### src/rtl/alu_seq_ctrl.sv
// Sequencer for a 4-entry, 4-bit register file driving an external ALU stage.
// A command is accepted in IDLE. An ALU command registers its operands, then
// spends one EXEC cycle waiting for the combinational ALU result, then writes
// the result back. A load writes its immediate at the accept edge. Every
// command ends in a single WB cycle, during which res_valid is high.
module alu_seq_ctrl (
  input  logic       clk,
  input  logic       reset_n,
  input  logic       cmd_valid,
  output logic       cmd_ready,
  input  logic       cmd_load,
  input  logic [3:0] cmd_sel,
  input  logic [1:0] cmd_rd,
  input  logic [1:0] cmd_rs,
  input  logic [1:0] cmd_rt,
  input  logic       cmd_imm_en,
  input  logic [3:0] cmd_imm,
  output logic [3:0] alu_x,
  output logic [3:0] alu_y,
  output logic [3:0] alu_sel,
  input  logic [3:0] alu_out,
  input  logic       alu_cout,
  output logic       res_valid,
  output logic [3:0] res_data,
  output logic       flag_c,
  output logic       flag_z,
  input  logic [1:0] dbg_addr,
  output logic [3:0] dbg_data
);

  typedef enum logic [1:0] {IDLE = 2'd0, EXEC = 2'd1, WB = 2'd2} state_t;

  state_t          r_state, w_next;
  logic [3:0][3:0] r_rf;
  logic [1:0]      r_rd;
  logic [3:0]      r_alu_x, r_alu_y, r_alu_sel, r_res_data;
  logic            r_flag_c, r_flag_z;
  logic            w_accept;

  assign w_accept  = cmd_valid && (r_state == IDLE);
  assign cmd_ready = (r_state == IDLE);
  assign res_valid = (r_state == WB);
  assign alu_x     = r_alu_x;
  assign alu_y     = r_alu_y;
  assign alu_sel   = r_alu_sel;
  assign res_data  = r_res_data;
  assign flag_c    = r_flag_c;
  assign flag_z    = r_flag_z;
  // Read path is combinational, so a register being written shows its old value until the edge.
  assign dbg_data  = r_rf[dbg_addr];

  // State register; reset aborts any in-flight command.
  always_ff @(posedge clk or negedge reset_n) begin
    if (!reset_n) r_state <= IDLE;
    else          r_state <= w_next;
  end

  // Next-state logic: a load skips EXEC because there is no ALU result to wait for.
  always_comb begin
    w_next = r_state;
    case (r_state)
      IDLE: if (w_accept) w_next = cmd_load ? WB : EXEC;
      EXEC: w_next = WB;
      WB:   w_next = IDLE;
      default: w_next = IDLE;
    endcase
  end

  // Datapath: operands are captured at accept, so aliasing rd with rs/rt cannot disturb them.
  always_ff @(posedge clk or negedge reset_n) begin
    if (!reset_n) begin
      r_rf       <= '0;
      r_rd       <= '0;
      r_alu_x    <= '0;
      r_alu_y    <= '0;
      r_alu_sel  <= '0;
      r_res_data <= '0;
      r_flag_c   <= 1'b0;
      r_flag_z   <= 1'b0;
    end else begin
      case (r_state)
        IDLE: if (w_accept) begin
          if (cmd_load) begin
            r_rf[cmd_rd] <= cmd_imm;
            r_res_data   <= cmd_imm;
            r_flag_z     <= (cmd_imm == 4'd0);
          end else begin
            r_alu_x   <= r_rf[cmd_rs];
            r_alu_y   <= cmd_imm_en ? cmd_imm : r_rf[cmd_rt];
            r_alu_sel <= cmd_sel;
            r_rd      <= cmd_rd;
          end
        end
        EXEC: begin
          r_rf[r_rd] <= alu_out;
          r_res_data <= alu_out;
          r_flag_z   <= (alu_out == 4'd0);
          // Only arithmetic codes produce a meaningful carry.
          if (!r_alu_sel[3]) r_flag_c <= alu_cout;
        end
        default: ;
      endcase
    end
  end

endmodule

### config.mk
export PLATFORM = asap7
export DESIGN_NAME = alu_seq_ctrl
export DESIGN_NICKNAME = d
export VERILOG_FILES = /design/src/rtl/alu_seq_ctrl.sv
export SDC_FILE = /design/constraint.sdc
export NUM_CORES = 1
export LEC_CHECK = 0
export ABC_CLOCK_PERIOD_IN_PS = 215
export BUFFER_PORTS_ARGS = -buffer_cell BUFx2_ASAP7_75t_R
export CAP_MARGIN = 0
export CORE_MARGIN = 0.5
export CORE_UTILIZATION = 57
export CORNER = BC
export CTS_CLUSTER_DIAMETER = 5
export DETAILED_ROUTE_END_ITERATION = 10
export GPL_TIMING_DRIVEN = 0
export PLACE_DENSITY = 0.82
export SLEW_MARGIN = 5
export SYNTH_ARGS = -nofsm -noshare
export SYNTH_HDL_FRONTEND = slang
export SYNTH_SLANG_ARGS = --single-unit
### constraint.sdc
# times in ps, capacitances in fF
create_clock -name clk -period 215 [get_ports clk]
set_input_delay 21.5 -clock clk [delete_from_list [all_inputs] [get_ports clk]]
set_output_delay 21.5 -clock clk [all_outputs]
set_load 1 [all_outputs]
### asap7_excerpts/config.mk
# From asap7/config.mk (excerpt)
# The design's config.mk overrides what is set with ?=.
export DONT_USE_CELLS          = *x1p*_ASAP7* *xp*_ASAP7*
export DONT_USE_CELLS          += SDF* ICG*
export MIN_ROUTING_LAYER       ?= M2
export MIN_CLK_ROUTING_LAYER   ?= M4
export MAX_ROUTING_LAYER       ?= M7
### asap7_excerpts/tech.lef
# From asap7/lef/asap7_tech_1x_201209.lef (excerpt)
LAYER M2
  TYPE ROUTING ;
  DIRECTION HORIZONTAL ;
  WIDTH 0.018 ;
  PITCH 0.045 0.036 ;
END M2
LAYER M3
  TYPE ROUTING ;
  DIRECTION VERTICAL ;
  PITCH 0.036 ;
  WIDTH 0.018 ;
END M3
LAYER M4
  TYPE ROUTING ;
  DIRECTION HORIZONTAL ;
  PITCH 0.048 ;
  WIDTH 0.024 ;
END M4
LAYER M5
  TYPE ROUTING ;
  DIRECTION VERTICAL ;
  PITCH 0.048 ;
  WIDTH 0.024 ;
END M5
LAYER M6
  TYPE ROUTING ;
  DIRECTION HORIZONTAL ;
  PITCH 0.064 ;
  WIDTH 0.032 ;
END M6
LAYER M7
  TYPE ROUTING ;
  DIRECTION VERTICAL ;
  PITCH 0.064 ;
  WIDTH 0.032 ;
  TYPE ROUTING ;
  DIRECTION VERTICAL ;
END M7
# From asap7/lef/asap7sc7p5t_28_R_1x_220121a.lef (excerpt)
SITE asap7sc7p5t
  CLASS CORE ;
  SIZE 0.054 BY 0.270 ;
END asap7sc7p5t
### asap7_excerpts/setRC.tcl
# From asap7/setRC.tcl (excerpt)
# kohm/um and fF/um, for estimates until the routed wires are extracted.
set_layer_rc -layer M2 -resistance 4.62311E-02 -capacitance 1.84542E-01
set_layer_rc -layer M3 -resistance 3.63251E-02 -capacitance 1.53955E-01
set_layer_rc -layer M4 -resistance 2.03083E-02 -capacitance 1.89434E-01
set_layer_rc -layer M5 -resistance 1.93005E-02 -capacitance 1.71593E-01
set_layer_rc -layer M6 -resistance 1.18619E-02 -capacitance 1.76146E-01
set_layer_rc -layer M7 -resistance 1.25311E-02 -capacitance 1.47030E-01
set_wire_rc -signal -resistance 3.23151E-02 -capacitance 1.73323E-01
set_wire_rc -clock -resistance 5.13971E-02 -capacitance 1.44549E-01
### asap7_excerpts/cells.lib
/* Excerpt of the cell library that the flow read, with its values unchanged. It holds, for a
   selection of cell families, the type with the most total area after synthesis (run 1). Some cells
   of the worst setup path after synthesis (run 1) are included. Delay tables are given for some
   arcs of that path, cut to the rows and columns near its slews and loads. Of an arc's conditions,
   only those that set its delay on the path are kept. Further tables are examples, with their first
   few index points only. Units and nominal conditions, the same in each file, are given once. Other
   cells, attributes and tables are omitted. */
/* asap7/lib/NLDM/asap7sc7p5t_AO_RVT_FF_nldm_211120.lib.gz */
library (asap7sc7p5t_AO_RVT_FF_nldm_211120) {
  delay_model : table_lookup;
  capacitive_load_unit (1,ff);
  leakage_power_unit : "1pW";
  time_unit : "1ps";
  voltage_unit : "1V";
  nom_temperature : 0;
  nom_voltage : 0.77;
  operating_conditions (PVT_0P77V_0C) {
    process : 1;
    temperature : 0;
    voltage : 0.77;
  }
  lu_table_template (delay_template_7x7_x1) {
    variable_1 : input_net_transition;
    variable_2 : total_output_net_capacitance;
  }
  cell (AO21x2_ASAP7_75t_R) {
    area : 0.10206;
    pin (Y) {
      direction : output;
      function : "(A1 * A2) + (B)";
      max_capacitance : 92.16;
      timing () {
        related_pin : "B";
        timing_sense : positive_unate;
        timing_type : combinational;
        when : "(!A1 * !A2)";
        cell_rise (delay_template_7x7_x1) {
          index_1 ("5, 10, 20");
          index_2 ("1.44, 2.88");
          values ( \
            "11.7971, 13.9988", \
            "13.3246, 15.5158", \
            "16.0023, 18.182" \
          );
        }
      }
    }
    pin (A1) {
      direction : input;
      capacitance : 0.619635;
    }
    pin (A2) {
      direction : input;
      capacitance : 0.635558;
    }
    pin (B) {
      direction : input;
      capacitance : 0.635811;
    }
  }
  cell (AO32x1_ASAP7_75t_R) {
    area : 0.11664;
    leakage_power () {
      value : 81.0493;
    }
    pin (Y) {
      direction : output;
      function : "(A1 * A2 * A3) + (B1 * B2)";
      max_capacitance : 46.08;
    }
    pin (A1) {
      direction : input;
      capacitance : 0.555933;
    }
    pin (A2) {
      direction : input;
      capacitance : 0.469737;
    }
    pin (A3) {
      direction : input;
      capacitance : 0.517448;
    }
    pin (B1) {
      direction : input;
      capacitance : 0.485909;
    }
    pin (B2) {
      direction : input;
      capacitance : 0.443089;
    }
  }
}
/* asap7/lib/NLDM/asap7sc7p5t_INVBUF_RVT_FF_nldm_220122.lib.gz */
library (asap7sc7p5t_INVBUF_RVT_FF_nldm_211120) {
  lu_table_template (delay_template_7x7_x1) {
    variable_1 : input_net_transition;
    variable_2 : total_output_net_capacitance;
  }
  cell (BUFx6f_ASAP7_75t_R) {
    area : 0.1458;
    pin (Y) {
      direction : output;
      function : "A";
      max_capacitance : 184.32;
      timing () {
        related_pin : "A";
        timing_sense : positive_unate;
        timing_type : combinational;
        cell_rise (delay_template_7x7_x1) {
          index_1 ("10, 20, 40");
          index_2 ("2.88, 5.76, 11.52");
          values ( \
            "12.7552, 14.4453, 17.3573", \
            "15.2904, 17.0001, 19.9247", \
            "18.7636, 20.5212, 23.5191" \
          );
        }
      }
    }
    pin (A) {
      direction : input;
      capacitance : 1.33316;
    }
  }
  cell (INVx2_ASAP7_75t_R) {
    area : 0.05832;
    pin (Y) {
      direction : output;
      function : "!A";
      max_capacitance : 92.16;
      timing () {
        related_pin : "A";
        timing_sense : negative_unate;
        timing_type : combinational;
        cell_fall (delay_template_7x7_x1) {
          index_1 ("10, 20, 40");
          index_2 ("2.88, 5.76");
          values ( \
            "7.70026, 11.1566", \
            "9.84565, 14.151", \
            "12.6278, 18.3764" \
          );
        }
      }
    }
    pin (A) {
      direction : input;
      capacitance : 1.32045;
    }
  }
}
/* asap7/lib/NLDM/asap7sc7p5t_OA_RVT_FF_nldm_211120.lib.gz */
library (asap7sc7p5t_OA_RVT_FF_nldm_211120) {
  cell (OA211x2_ASAP7_75t_R) {
    area : 0.11664;
    leakage_power () {
      value : 109.87;
    }
    pin (Y) {
      direction : output;
      function : "(A1 * B * C) + (A2 * B * C)";
      max_capacitance : 92.16;
    }
    pin (A1) {
      direction : input;
      capacitance : 0.541166;
    }
    pin (A2) {
      direction : input;
      capacitance : 0.570419;
    }
    pin (B) {
      direction : input;
      capacitance : 0.437017;
    }
    pin (C) {
      direction : input;
      capacitance : 0.447261;
    }
  }
}
/* asap7/lib/NLDM/asap7sc7p5t_SIMPLE_RVT_FF_nldm_211120.lib.gz */
library (asap7sc7p5t_SIMPLE_RVT_FF_nldm_250407) {
  lu_table_template (delay_template_7x7) {
    variable_1 : input_net_transition;
    variable_2 : total_output_net_capacitance;
  }
  cell (AND2x2_ASAP7_75t_R) {
    area : 0.08748;
    pin (Y) {
      direction : output;
      function : "(A * B)";
      max_capacitance : 92.16;
      timing () {
        related_pin : "B";
        timing_sense : positive_unate;
        timing_type : combinational;
        cell_rise (delay_template_7x7) {
          index_1 ("5, 10, 20, 40");
          index_2 ("1.44, 2.88");
          values ( \
            "14.5526, 17.064", \
            "16.0074, 18.5079", \
            "18.674, 21.1732", \
            "22.2, 24.7497" \
          );
        }
      }
    }
    pin (A) {
      direction : input;
      capacitance : 0.565527;
    }
    pin (B) {
      direction : input;
      capacitance : 0.577011;
    }
  }
  cell (NAND2x1_ASAP7_75t_R) {
    area : 0.08748;
    cell_leakage_power : 73.0228;
    leakage_power () {
      value : 73.0228;
    }
    pin (Y) {
      direction : output;
      function : "(!A) + (!B)";
      max_capacitance : 46.08;
    }
    pin (A) {
      direction : input;
      capacitance : 1.07898;
    }
    pin (B) {
      direction : input;
      capacitance : 1.08055;
    }
  }
  cell (OR4x2_ASAP7_75t_R) {
    area : 0.11664;
    pin (Y) {
      direction : output;
      function : "(A) + (B) + (C) + (D)";
      max_capacitance : 92.16;
      timing () {
        related_pin : "B";
        timing_sense : positive_unate;
        timing_type : combinational;
        cell_fall (delay_template_7x7) {
          index_1 ("10, 20, 40");
          index_2 ("2.88, 5.76");
          values ( \
            "34.1029, 39.3493", \
            "36.2135, 41.4584", \
            "40.6596, 45.8911" \
          );
        }
      }
    }
    pin (A) {
      direction : input;
      capacitance : 0.656953;
    }
    pin (B) {
      direction : input;
      capacitance : 0.61397;
    }
    pin (C) {
      direction : input;
      capacitance : 0.611683;
    }
    pin (D) {
      direction : input;
      capacitance : 0.629715;
    }
  }
}
/* asap7/lib/NLDM/asap7sc7p5t_SEQ_RVT_FF_nldm_220123.lib */
library (asap7sc7p5t_SEQ_RVT_FF_nldm_220123) {
  lu_table_template (delay_template_7x7) {
    variable_1 : input_net_transition;
    variable_2 : total_output_net_capacitance;
  }
  power_lut_template (passive_power_template_7x1) {
    variable_1 : input_transition_time;
  }
  cell (DFFASRHQNx1_ASAP7_75t_R) {
    area : 0.37908;
    leakage_power () {
      value : 190.671;
    }
    pin (QN) {
      direction : output;
      function : "IQN";
      max_capacitance : 46.08;
      timing () {
        related_pin : "CLK";
        timing_sense : non_unate;
        timing_type : rising_edge;
        cell_rise (delay_template_7x7) {
          index_1 ("5, 10");
          index_2 ("0.72, 1.44, 2.88");
          values ( \
            "36.9439, 40.4758, 46.3054", \
            "38.459, 42.001, 47.8334" \
          );
        }
      }
    }
    pin (CLK) {
      direction : input;
      capacitance : 0.503152;
      internal_power () {
        when : "(!D * !RESETN * !SETN * !QN)";
        rise_power (passive_power_template_7x1) {
          index_1 ("5, 10, 20");
          values ( \
            "0.3345, 0.32966, 0.324972" \
          );
        }
      }
    }
    pin (D) {
      direction : input;
      capacitance : 0.623429;
    }
    pin (RESETN) {
      direction : input;
      capacitance : 0.802909;
    }
    pin (SETN) {
      direction : input;
      capacitance : 1.16446;
    }
    ff (IQN,IQNN) {
      clear : "!SETN";
      clocked_on : "CLK";
      next_state : "!D";
      preset : "!RESETN";
    }
  }
}
==> The excerpt's cells in the synthesized netlist (run 1) <==
{ "synth_cells_by_type": {"columns": ["lib_cell", "n", "total_area_um2"], "rows": [
  ["DFFASRHQNx1", 38, 14.405],
  ["NAND2x1", 45, 3.937],
  ["OA211x2", 30, 3.499],
  ["AO32x1", 16, 1.866],
  ["AND2x2", 11, 0.962],
  ["BUFx6f", 3, 0.437],
  ["AO21x2", 4, 0.408],
  ["INVx2", 2, 0.117],
  ["OR4x2", 1, 0.117],
  ["other types (15)", 121, 9.594],
  ["total", 271, 35.342]
]} }

==> Worst setup path after synthesis (run 1), arc by arc <==
No wires, ideal clock.
{ "synth_launch": {"path_kind": "reg-to-reg", "launch_clk_at_ps": 0.0} }
{ "synth_path_arcs": {"columns": ["lib_cell", "arc", "edges", "input_transition_ps", "fanout", "output_load_fF", "arc_delay_ps", "t_out_ps"], "rows": [
  ["DFFASRHQNx1", "CLK->QN", "rise->rise", 0.0, 1, 1.33, 38.4, 38.4],
  ["BUFx6f", "A->Y", "rise->rise", 17.7, 10, 7.40, 17.2, 55.7],
  ["INVx2", "A->Y", "rise->fall", 11.0, 7, 4.27, 9.6, 65.3],
  ["OR4x2", "B->Y", "fall->fall", 12.7, 5, 4.61, 37.8, 103.1],
  ["INVx3", "A->Y", "fall->rise", 20.4, 7, 4.23, 11.2, 114.3],
  ["BUFx6f", "A->Y", "rise->rise", 13.7, 10, 6.68, 15.9, 130.2],
  ["AND2x2", "B->Y", "rise->rise", 10.2, 1, 0.63, 14.6, 144.8],
  ["AO21x2", "B->Y", "rise->rise", 6.1, 1, 0.62, 10.9, 155.7]
]} }
{ "synth_capture": {"arrival_time_ps": 155.7, "required_ps": 200.4, "setup_slack_ps": 44.6} }

==> summary.md, run 1 <==
| Metric | Value |
|---|---|
| Status | `complete, but fails checks` |
| Failing checks | `negative hold slack` |
| Post-route insts no fill | `426` |
| Resized cells post-CTS | `0` |
| CTS Buf Count | `5` |
| Mapped Area | `approximately 35 µm²` |
| Fin crit period | `~190 ps` |
| Root Driver | `BUFx2` |
| Area contributors post-synth | `DFFASRHQNx1 41%, NAND2x1 11%, OA211x2 9.9%` |
| Hold Crit Class | `primary input to asynchronous set/reset pin` |
| Vias in the first global route | `~2700` |
| Worst Path Required | `243 ps` |
| Post-route ant nets | `0` |
| Die width | `roughly 9 µm` |
| Final number of hold-violating endpoints | `5` |
| Post-Place Cells | `approximately 410` |
| Fin nets | `between 300 and 400` |
| Rel. slew slack | `between 60% and 70%` |
| Max-cap violation count | `0` |
| Final setup viols | `0` |
| Internal Power | `0.0006301 W` |
| Yosys cell types | `24` |
| Worst Max-Slew Pin Slew | `127.8 ps` |
| NetSw | `~0.00035 W` |
| Fmax | `around 5300 MHz` |
| PD cells | `around 23000 mW/mm²` |
| CP startpoint kind | `flip-flop` |
| Ys async rst share | `between 90% and 100%` |
| Post-route DRC | `0` |
| Maximum VDD drop | `approximately 5.4 mV` |
| Die H | `~8.9 µm` |
| Clock share of power | `roughly 14%` |
| Post-Route WL | `slightly above 700 µm` |
| Area of the core | `between 60 and 70 µm²` |
| Reg2Reg Capture Point | `alu_sel[3]` |
| Flop pwr share | `between 40 and 50%` |
| Clk Latency, worst-skew pair | `around 40 ps` |
| Starting Density | `57.65%` |
| Slew Viols, Final | `0` |
| Worst-path clk slew | `~27 ps` |
| Fin crit share | `between 80% and 90%` |
| Layout fillers | `between 300 and 400` |
| Post-CTS Setup Bufs | `0` |
| Crit Path Class | `flip-flop to flip-flop` |
| Fin Setup TNS | `0 ps` |
| DRT Pass-1 Iters | `2` |
| Vias per std cell | `roughly 7` |
| Top cell type by total area after synthesis | `DFFASRHQNx1` |
| YS warnings | `1` |
| First-pass GRT wire length | `1.170 mm` |
| DR iter-0 viols | `just under 100` |
| Comb pwr share | `between 40% and 50%` |
| Crit path DAT | `between 200 and 250 ps` |
| Clk buf depth | `2` |
| Largest net degree at the start of global routing | `39` |
| Slack of the worst reg-to-reg path | `~26 ps` |
| CTS tree | `built` |
| Crit path max fanout | `10` |
| Synth top area share | `between 40% and 50%` |
| Synthesized flop and latch total | `38` |
| Ys flop type | `DFFASRHQNx1` |
| Routed via count | `between 2000 and 3000` |
| Reg2Reg Depth | `7` |
| I/O pins | `50` |
| Most common cell in the netlist | `NAND2x1` |
| N_diodes | `0` |
| Total gr overflow | `0` |
| Cts hold-fix bufs | `5` |
| Final GP Congestion | `~0.54` |
| Aggregate global-route resource usage | `11.73%` |
| Synth-to-Final Area Change | `21.82%` |
| Leak Pwr | `21.55 nW` |
| RSZ-0062 raised after global routing | `no` |
| DR WL/cell | `1.702 µm` |
| CP endpoint kind | `flip-flop` |
| Final Hold Slack | `-0.9872 ps` |
| Seq/Total Area, Yosys | `between 40% and 50%` |
| HPWL Detailed | `roughly 530 µm` |
| Mapped Avg Cell Area | `around 0.13 µm²` |
| Sw Share | `between 30% and 40%` |
| H-tree depth | `2` |
| Die area | `~80 µm²` |
| Layout cell share with drive strength beyond 1 | `between 40% and 50%` |
| Clock Skew | `3.839 ps` |
| Top post-synthesis cells by count | `45 x NAND2x1, 40 x INVx1, 38 x DFFASRHQNx1` |
| RR Startpoint | `r_state[0]` |
| Synthesized instance count | `271` |
| Row count | `29` |
| PortBufs | `46` |
| Clk sinks | `38` |
flip-flops by register name (all words and copies together), names as in the netlist:
register  count
r_rd          2
res_data      4
alu_sel       4
flag_c        1
r_rf         16
r_state       2
alu_x         4
alu_y         4
flag_z        1
power groups by stage:
stage / Sequential (W) / Clock (W) / Combinational (W)
after floorplan: 0.000424 / 0 / 0.000317
after global placement: 0.000433 / 0 / 0.000407
after detailed placement: 0.000434 / 0 / 0.000411
after global routing: 0.000431 / 0.000148 / 0.000433
final: 0.000427 / 0.000139 / 0.000416
after CTS: 0.000427 / 0.000142 / 0.000414
layout make-up:
cell class | instances | area, µm² | share of cell area, %
clock inverter | 3 | 0.2479 | 0.5757
tap | 58 | 1.691 | 3.928
tie | 38 | 1.662 | 3.860
clock buffer | 5 | 0.3645 | 0.8466
multi-input combinational | 175 | 17.44 | 40.50
timing repair buffer | 52 | 3.791 | 8.805
buffer | 14 | 1.516 | 3.522
inverter | 43 | 1.939 | 4.504
sequential | 38 | 14.41 | 33.46
critical path, stage by stage (launching register included):
cell,delay [ps]
DFFASRHQNx1,46
BUFx4f,19
INVx2,11
OR4x2,39
INVx3,13
BUFx6f,17
AND2x2,16
AO21x2,11
placed cells by master (no fill, tap or decap):
cell and instances:
BUFx2 63, NAND2x1 45, INVx1 40, DFFASRHQNx1 38, TIEHIx1 38, OA21x2 31
OA211x2 30, AO32x1 16, AO21x1 12, AND2x2 11, OR3x1 9, OAI21x1 5
AO21x2 4, BUFx6f 3, NOR2x1 3, AND4x1 3, BUFx3 3, INVx3 3
AND3x1 3, INVx2 2, OR5x1 2, BUFx4f 1, OR4x2 1, BUFx12f 1
INVx5 1
metal layers:
metal  vias up  wire length [µm]  global-route usage, %
M1        1094                 -                      -
M2        1583               256                  26.89
M3         204               365                  24.30
M4          42                71                  2.492
M5           0                30                  3.593
M6           0                 0                      0
M7           -                 0                      0
cells by family (layout without fill, tap and decap cells):
group	count (synthesis)	in the layout	share of synthesized area, %
flip-flops	38	38	40.76
other	1	38	0.1238
AND/OR/NAND/NOR	77	77	19.43
AO/OA/AOI/OAI	98	98	29.91
buffers and inverters	57	117	9.777
through the flow:
stage          util (%)  worst slack, ps  cell area (µm²)  power [W]
6_report          70.23            25.88            43.05  0.0009824
5_1_grt           70.23            20.40            43.05   0.001013
4_1_cts           70.11            27.87            42.98  0.0009833
3_5_place_dp      68.51            31.98            42.01  0.0008450
3_3_place_gp      68.51            33.04            42.01  0.0008402
2_1_floorplan         -            44.63            36.96  0.0007414
worst max path at each step:
stage          cells past startpoint          to  slack [ps]  startpoint
2_1_floorplan                      7  alu_sel[3]          45  r_state[1]
6_report                           7  alu_sel[3]          26  r_state[0]
4_1_cts                            7     r_rd[0]          28  r_state[0]
3_3_place_gp                       7  alu_sel[3]          33  r_state[1]
5_1_grt                            7     r_rd[0]          20  r_state[0]
3_5_place_dp                       7  alu_sel[3]          32  r_state[1]
Power figures use the tool's default switching activity.
==> run 2: changes to the inputs <==
--- a/config.mk
+++ b/config.mk
@@ -15,6 +15,7 @@
 export DETAILED_ROUTE_END_ITERATION = 10
 export GPL_TIMING_DRIVEN = 0
 export PLACE_DENSITY = 0.82
+export REMOVE_ABC_BUFFERS = 1
 export SLEW_MARGIN = 5
 export SYNTH_ARGS = -nofsm -noshare
 export SYNTH_HDL_FRONTEND = slang
==> constraint.sdc (replaced) <==
# times in ps, capacitances in fF
create_clock -name clk -period 215 [get_ports clk]
set_input_delay 21.5 -clock clk [delete_from_list [all_inputs] [get_ports clk]]
set_output_delay 21.5 -clock clk [all_outputs]
set_load 2 [all_outputs]
==> run 2 against run 1 <==
Against the previous run:
- final area shrank 1.4%
- largest cell class unchanged
- routed wire length shrank 6.6%
- die area is the same
- the flow still finishes with violations (negative hold slack)
==> summary.md, run 2 (synthesized netlist as in run 1, its figures left out) <==
| Metric | Value |
|---|---|
| Status | `complete, but fails checks` |
| Failing checks | `negative hold slack` |
| Slowest stage delay, CP | `60 ps (+14 ps)` |
| First-pass GRT wire length | `1.106 mm (-5.5%)` |
| H-tree depth | `2 (unchanged)` |
| Routed via count | `2820 (-3.5%)` |
| Post-Route WL | `677 µm (-6.6%)` |
| Rel. slew slack | `60.24% (+0.18 points)` |
| Clock Skew | `3.225 ps (-0.6139 ps)` |
| Fmax | `4810 MHz (-9.0%)` |
| Top delay family on crit path | `flip-flops` |
| Die area | `78.75 µm² (unchanged)` |
| DP Area | `40.71 µm² (-3.1%)` |
| DRT Pass-1 Iters | `4 (+2)` |
| Layout cell share with drive strength beyond 1 | `40.88% (-0.96 points)` |
| Maximum VDD drop | `6.292 mV (+16%)` |
| Final setup viols | `0 (unchanged)` |
| Worst-path clk slew | `26 ps (about the same)` |
| Post-route DRC | `0 (unchanged)` |
| Crit path max fanout | `16 (+6)` |
| Layout fillers | `353 (-4.1%)` |
| Root Driver | `BUFx2` |
| Crit Path Class | `flip-flop to flip-flop` |
| RSZ-0062 raised after global routing | `no` |
| CTS tree | `built` |
| Area of the core | `61.31 µm² (unchanged)` |
| Largest Register | `r_rf` |
| Final number of hold-violating endpoints | `3 (-2)` |
| Final Hold Slack | `-2.068 ps (-1.081 ps)` |
| Die width | `8.874 µm (unchanged)` |
| Final Cell Area | `42.44 µm² (-1.4%)` |
| Final core utilization | `69.23% (-1.0 points)` |
| Max FFs per register | `16 (unchanged)` |
| Fin crit period | `207.9 ps (+18.79 ps)` |
| Starting Density | `57.65% (unchanged)` |
| Post-route insts no fill | `420 (-1.4%)` |
| HPWL Detailed | `489.8 µm (-8.3%)` |
| Max-cap violation count | `0 (unchanged)` |
| Worst Path Required | `242 ps (-2 ps)` |
| PD cells | `24250 mW/mm² (+6.3%)` |
| DR iter-0 viols | `85 (-13%)` |
| Setup slack at placement | `1.385 ps (-30.59 ps)` |
| Worst Path Buf+Inv | `2 (-2)` |
| Synth-to-Final Area Change | `20.09%` |
| Setup WS post-layout | `7.094 ps (-18.79 ps)` |
| Fin nets | `387 (-1.5%)` |
| Die H | `8.874 µm (unchanged)` |
| Resized cells post-CTS | `0 (unchanged)` |
| Post-Place Cells | `401 (-2.7%)` |
| I/O pins | `50 (unchanged)` |
| CP startpoint kind | `flip-flop` |
| Final GP Congestion | `0.5113 (-5.8%)` |
| Largest net degree at the start of global routing | `39 (unchanged)` |
| Leading cell type in the layout, fill and taps excluded | `BUFx2` |
| CP endpoint kind | `flip-flop` |
| CTS Buf Count | `5 (unchanged)` |
| N_diodes | `0 (unchanged)` |
| Fin crit share | `96.70% (+8.7 points)` |
| Total gr overflow | `0 (unchanged)` |
| Leak Pwr | `20.97 nW (-2.7%)` |
| CP max-delay cell | `DFFASRHQNx1` |
| Row count | `29 (unchanged)` |
| Post-route ant nets | `0 (unchanged)` |
| Clk Latency, worst-skew pair | `39 ps (about the same)` |
| Clk sinks | `38 (unchanged)` |
| Crit path DAT | `235 ps (+17 ps)` |
| Slew Viols, Final | `0 (unchanged)` |
| Hold Crit Class | `primary input to asynchronous set/reset pin` |
| Aggregate global-route resource usage | `11.18% (-0.56 points)` |
| Vias in the first global route | `2484 (-6.6%)` |
| Worst Max-Slew Pin Slew | `127.2 ps (-0.5758 ps)` |
| DR WL/cell | `1.612 µm (-5.3%)` |
| Most frequent cells in the layout | `60 x BUFx2, 45 x NAND2x1, 40 x INVx1, 38 x DFFASRHQNx1, 38 x TIEHIx1` |
| PortBufs | `49 (+6.5%)` |
| Fin Setup TNS | `0 ps (unchanged)` |
| Critical Path, Cell by Cell | `INVx2 > OR4x2 > INVx3 > OA211x2 > AO21x2` |
| Clk buf depth | `2 (unchanged)` |
| Vias per std cell | `6.714 (-2.1%)` |
-- run 2: report_power, final --
part | switching (W) | internal, W
registers | 0.0000749 | 0.000353
clock network | 0.0000911 | 0.0000867
logic | 0.000192 | 0.000231
-- run 2: layout make-up --
class	instances	area (µm²)	area share [%]
multi-input combinational	175	17.44	41.09
sequential	38	14.41	33.94
timing repair buffer	60	4.447	10.48
inverter	43	1.939	4.569
tap	58	1.691	3.985
tie	38	1.662	3.916
clock buffer	7	0.7727	1.821
clock inverter	1	0.08748	0.2061
-- run 2: stage by stage --
step / total power, W / hold WS [ps]
after global routing: 0.001064 / 0.2750
after global placement: 0.0008426 / 42.32
after detailed placement: 0.0008474 / 42.63
after floorplan: 0.0007401 / 4.597
after CTS: 0.001029 / 1.586
final: 0.001029 / -2.068
-- run 2: worst paths after layout --
| kind | startpoint | end | slack (ps) | cells past startpoint |
|---|---|---|---|---|
| min | reset_n | r_rf[6] | -2 | 1 |
| max in group asynchronous | reset_n | alu_x[2] | 186 | 1 |
| max reg2reg | r_state[0] | alu_y[2] | 7 | 5 |
| min reg2reg | alu_y[1] | alu_y[1] | 49 | 2 |
| max | r_state[0] | alu_y[2] | 7 | 5 |
| min in group clk | cmd_sel[1] | alu_sel[1] | 3 | 3 |
-- run 2: timing repair --
item | in CTS | in global routing
hold endpoints to repair | 5 | 1
hold buffers | 5 | 1
setup buffers | 3 | 2
setup endpoints to repair | 4 | 13
-- run 2: metal layers --
| metal | share of wire (%) | vias up | wire, µm | GRT usage (%) |
|---|---|---|---|---|
| M6 | 0 | 0 | 0 | 0 |
| M4 | 10 | 39 | 71 | 2.651 |
| M3 | 51 | 196 | 343 | 23.32 |
| M2 | 35 | 1503 | 239 | 25.62 |
| M5 | 3.2 | 0 | 22 | 2.875 |
| M7 | 0 | - | 0 | 0 |
| M1 | - | 1082 | - | - |
==> run 3: changes to the inputs <==
--- a/config.mk
+++ b/config.mk
@@ -8,13 +8,14 @@
 export ABC_CLOCK_PERIOD_IN_PS = 215
 export BUFFER_PORTS_ARGS = -buffer_cell BUFx2_ASAP7_75t_R
 export CAP_MARGIN = 0
-export CORE_MARGIN = 0.5
-export CORE_UTILIZATION = 57
+export CELL_PAD_IN_SITES_DETAIL_PLACEMENT = 1
+export CELL_PAD_IN_SITES_GLOBAL_PLACEMENT = 1
+export CORE_UTILIZATION = 44
 export CORNER = BC
 export CTS_CLUSTER_DIAMETER = 5
 export DETAILED_ROUTE_END_ITERATION = 10
 export GPL_TIMING_DRIVEN = 0
-export PLACE_DENSITY = 0.82
+export PLACE_DENSITY_LB_ADDON = 0.15
 export REMOVE_ABC_BUFFERS = 1
 export SLEW_MARGIN = 5
 export SYNTH_ARGS = -nofsm -noshare
==> run 3 against run 2 <==
Against the previous run:
- the run still ends with negative hold slack unresolved
- via count up 0.11%
- routed wire length rose by 18%
- global-route usage down 2.9 points
- largest cell class unchanged
==> summary.md, run 3 (synthesized netlist as in run 1, its figures left out) <==
| Metric | Value |
|---|---|
| Status | `complete, but fails checks` |
| Failing checks | `negative hold slack` |
| CTS tree | `built` |
| Worst Path Required | `243 ps (about the same)` |
| Crit Path Class | `flip-flop to flip-flop` |
| Final number of hold-violating endpoints | `8 (+5)` |
| Slew Viols, Final | `0 (unchanged)` |
| Post-route DRC | `0 (unchanged)` |
| Worst Path Buf+Inv | `2 (unchanged)` |
| DR WL/cell | `1.878 µm (+17%)` |
| CP max-delay cell | `DFFASRHQNx1` |
| Leak Pwr | `20.59 nW (-1.8%)` |
| Row count | `32 (+10%)` |
| Vias per std cell | `6.627 (-1.3%)` |
| Die width | `10.96 µm (+24%)` |
| Starting Density | `45.91% (-12 points)` |
| Crit path max fanout | `16 (unchanged)` |
| Critical Path, Cell by Cell | `INVx2 > OR4x2 > INVx3 > OA211x2 > AO21x2` |
| Max FFs per register | `16 (unchanged)` |
| CP endpoint kind | `flip-flop` |
| Final GP Congestion | `0.5389 (+5.4%)` |
| Comb pwr share | `42.7% (+1.6 points)` |
| Maximum VDD drop | `4.635 mV (-26%)` |
| Sw Share | `37.06% (+2.3 points)` |
| Crit path DAT | `233 ps (about the same)` |
| Die area | `120.2 µm² (+53%)` |
| Clk sinks | `38 (unchanged)` |
| PortBufs | `49 (unchanged)` |
| Slowest stage delay, CP | `56 ps (-3 ps)` |
| Largest net degree at the start of global routing | `39 (unchanged)` |
| Hold Crit Class | `primary input to asynchronous set/reset pin` |
| I/O pins | `50 (unchanged)` |
| Largest Register | `r_rf` |
| Crit. path cell count | `5 (unchanged)` |
| Post-Route WL | `800 µm (+18%)` |
| Rel. slew slack | `55.52% (-4.7 points)` |
| Synth-to-Final Area Change | `19.80%` |
| Leading cell type in the layout, fill and taps excluded | `BUFx2` |
| Slack of the worst reg-to-reg path | `10 ps (+3 ps)` |
| Layout fillers | `601 (+70%)` |
| DR iter-0 viols | `65 (-24%)` |
| NetSw | `0.0003681 W (+2.8%)` |
| Max-cap violation count | `0 (unchanged)` |
| Fin Setup TNS | `0 ps (unchanged)` |
| First-pass GRT wire length | `1.296 mm (+17%)` |
| Final Hold Slack | `-5.398 ps (-3.330 ps)` |
| Fin crit period | `205.3 ps (-2.630 ps)` |
| Aggregate global-route resource usage | `8.243% (-2.9 points)` |
| Area of the core | `76.98 µm² (+26%)` |
| Die H | `10.96 µm (+24%)` |
| Top delay family on crit path | `flip-flops` |
| Clock share of power | `14.3% (-3.0 points)` |
| Routed via count | `2823 (+0.11%)` |
| Worst-path clk slew | `29 ps (+3 ps)` |
| RSZ-0062 raised after global routing | `no` |
| PD cells | `23460 mW/mm² (-3.3%)` |
| Worst Max-Slew Pin Slew | `142.3 ps (+15.10 ps)` |
| Post-route ant nets | `0 (unchanged)` |
| Clock Skew | `4.183 ps (+0.9581 ps)` |
| N_diodes | `0 (unchanged)` |
| Internal Power | `0.0006251 W (-6.9%)` |
| Fin nets | `387 (unchanged)` |
| Final setup viols | `0 (unchanged)` |
| Flop pwr share | `43.0% (+1.4 points)` |
| Resized cells post-CTS | `0 (unchanged)` |
| H-tree depth | `2 (unchanged)` |
| Reg2Reg Depth | `5 (unchanged)` |
| Vias in the first global route | `2709 (+9.1%)` |
| CP startpoint kind | `flip-flop` |
| Layout cell share with drive strength beyond 1 | `40.88% (unchanged)` |
| Fmax | `4872 MHz (+1.3%)` |
| Clk Latency, worst-skew pair | `41 ps (about the same)` |
| Clk buf depth | `2 (unchanged)` |
| HPWL Detailed | `575.6 µm (+18%)` |
| CTS Buf Count | `5 (unchanged)` |
| DRT Pass-1 Iters | `4 (unchanged)` |
| Total gr overflow | `0 (unchanged)` |
| Most frequent cells in the layout | `62 x BUFx2, 45 x NAND2x1, 40 x INVx1, 38 x DFFASRHQNx1, 38 x TIEHIx1` |
| Fin crit share | `95.48% (-1.2 points)` |
| Root Driver | `BUFx2` |
[run 3: layout make-up]
| class | count | area, µm² | area share (%) |
|---|---|---|---|
| Sequential cell | 38 | 14.41 | 34.02 |
| Tie cell | 38 | 1.662 | 3.926 |
| Timing Repair Buffer | 60 | 4.418 | 10.43 |
| Clock buffer | 5 | 0.3645 | 0.8609 |
| Multi-Input combinational cell | 175 | 17.44 | 41.18 |
| Tap cell | 64 | 1.866 | 4.408 |
| Clock inverter | 3 | 0.2479 | 0.5854 |
| Inverter | 43 | 1.939 | 4.580 |
[run 3: path summary, 6_finish.rpt]
kind	start	to
worst max-delay path	r_state[1]	alu_y[2]
worst min-delay path	reset_n	r_rf[14]
worst max register to register	r_state[1]	alu_y[2]
worst min register to register	alu_sel[0]	alu_sel[0]
max in group asynchronous	reset_n	alu_x[2]
min in group clk	cmd_sel[2]	alu_sel[2]
[run 3: through the flow]
| step | instances | instance area (µm²) | power [W] | setup slack, ps | util, % |
|---|---|---|---|---|---|
| 3_5_place_dp | 407 | 40.88 | 0.0008524 | -0.9160 | 53.11 |
| 2_1_floorplan | 294 | 35.44 | 0.0007401 | 21.11 | - |
| 3_3_place_gp | 407 | 40.88 | 0.0008488 | 0.1328 | 53.11 |
| 6_report | 426 | 42.34 | 0.0009932 | 9.725 | 55.00 |
| 5_1_grt | 426 | 42.34 | 0.001030 | 3.602 | 55.00 |
| 4_1_cts | 424 | 42.19 | 0.0009978 | 12.05 | 54.81 |
[run 3: repair_timing]
| item | in CTS | in global routing |
|---|---|---|
| hold endpoints to repair | 6 | 2 |
| setup buffers | 3 | 0 |
| hold buffers | 6 | 2 |
| endpoints found under the setup margin | 9 | 0 |
[run 3: power groups by stage]
| stage | combinational (W) | sequential [W] | clock (W) |
|---|---|---|---|
| floorplan | 0.000313 | 0.000427 | 0 |
| global placement | 0.000412 | 0.000437 | 0 |
| detailed placement | 0.000415 | 0.000437 | 0 |
| CTS | 0.000425 | 0.000428 | 0.000145 |
| global route | 0.000446 | 0.000433 | 0.000150 |
| finish | 0.000424 | 0.000427 | 0.000142 |
[run 3: worst reg2reg max path, stage by stage, from the launching register on]
cell,delay [ps]
DFFASRHQNx1,56
INVx2,17
OR4x2,51
INVx3,30
OA211x2,27
AO21x2,12
[run 3: routing by layer]
metal	vias to the layer above	GRT usage, %	wire (µm)
M1	1082	-	-
M2	1557	18.90	312
M3	149	16.18	394
M4	35	1.994	53
M5	0	3.175	39
M6	0	0	0
M7	-	0	0
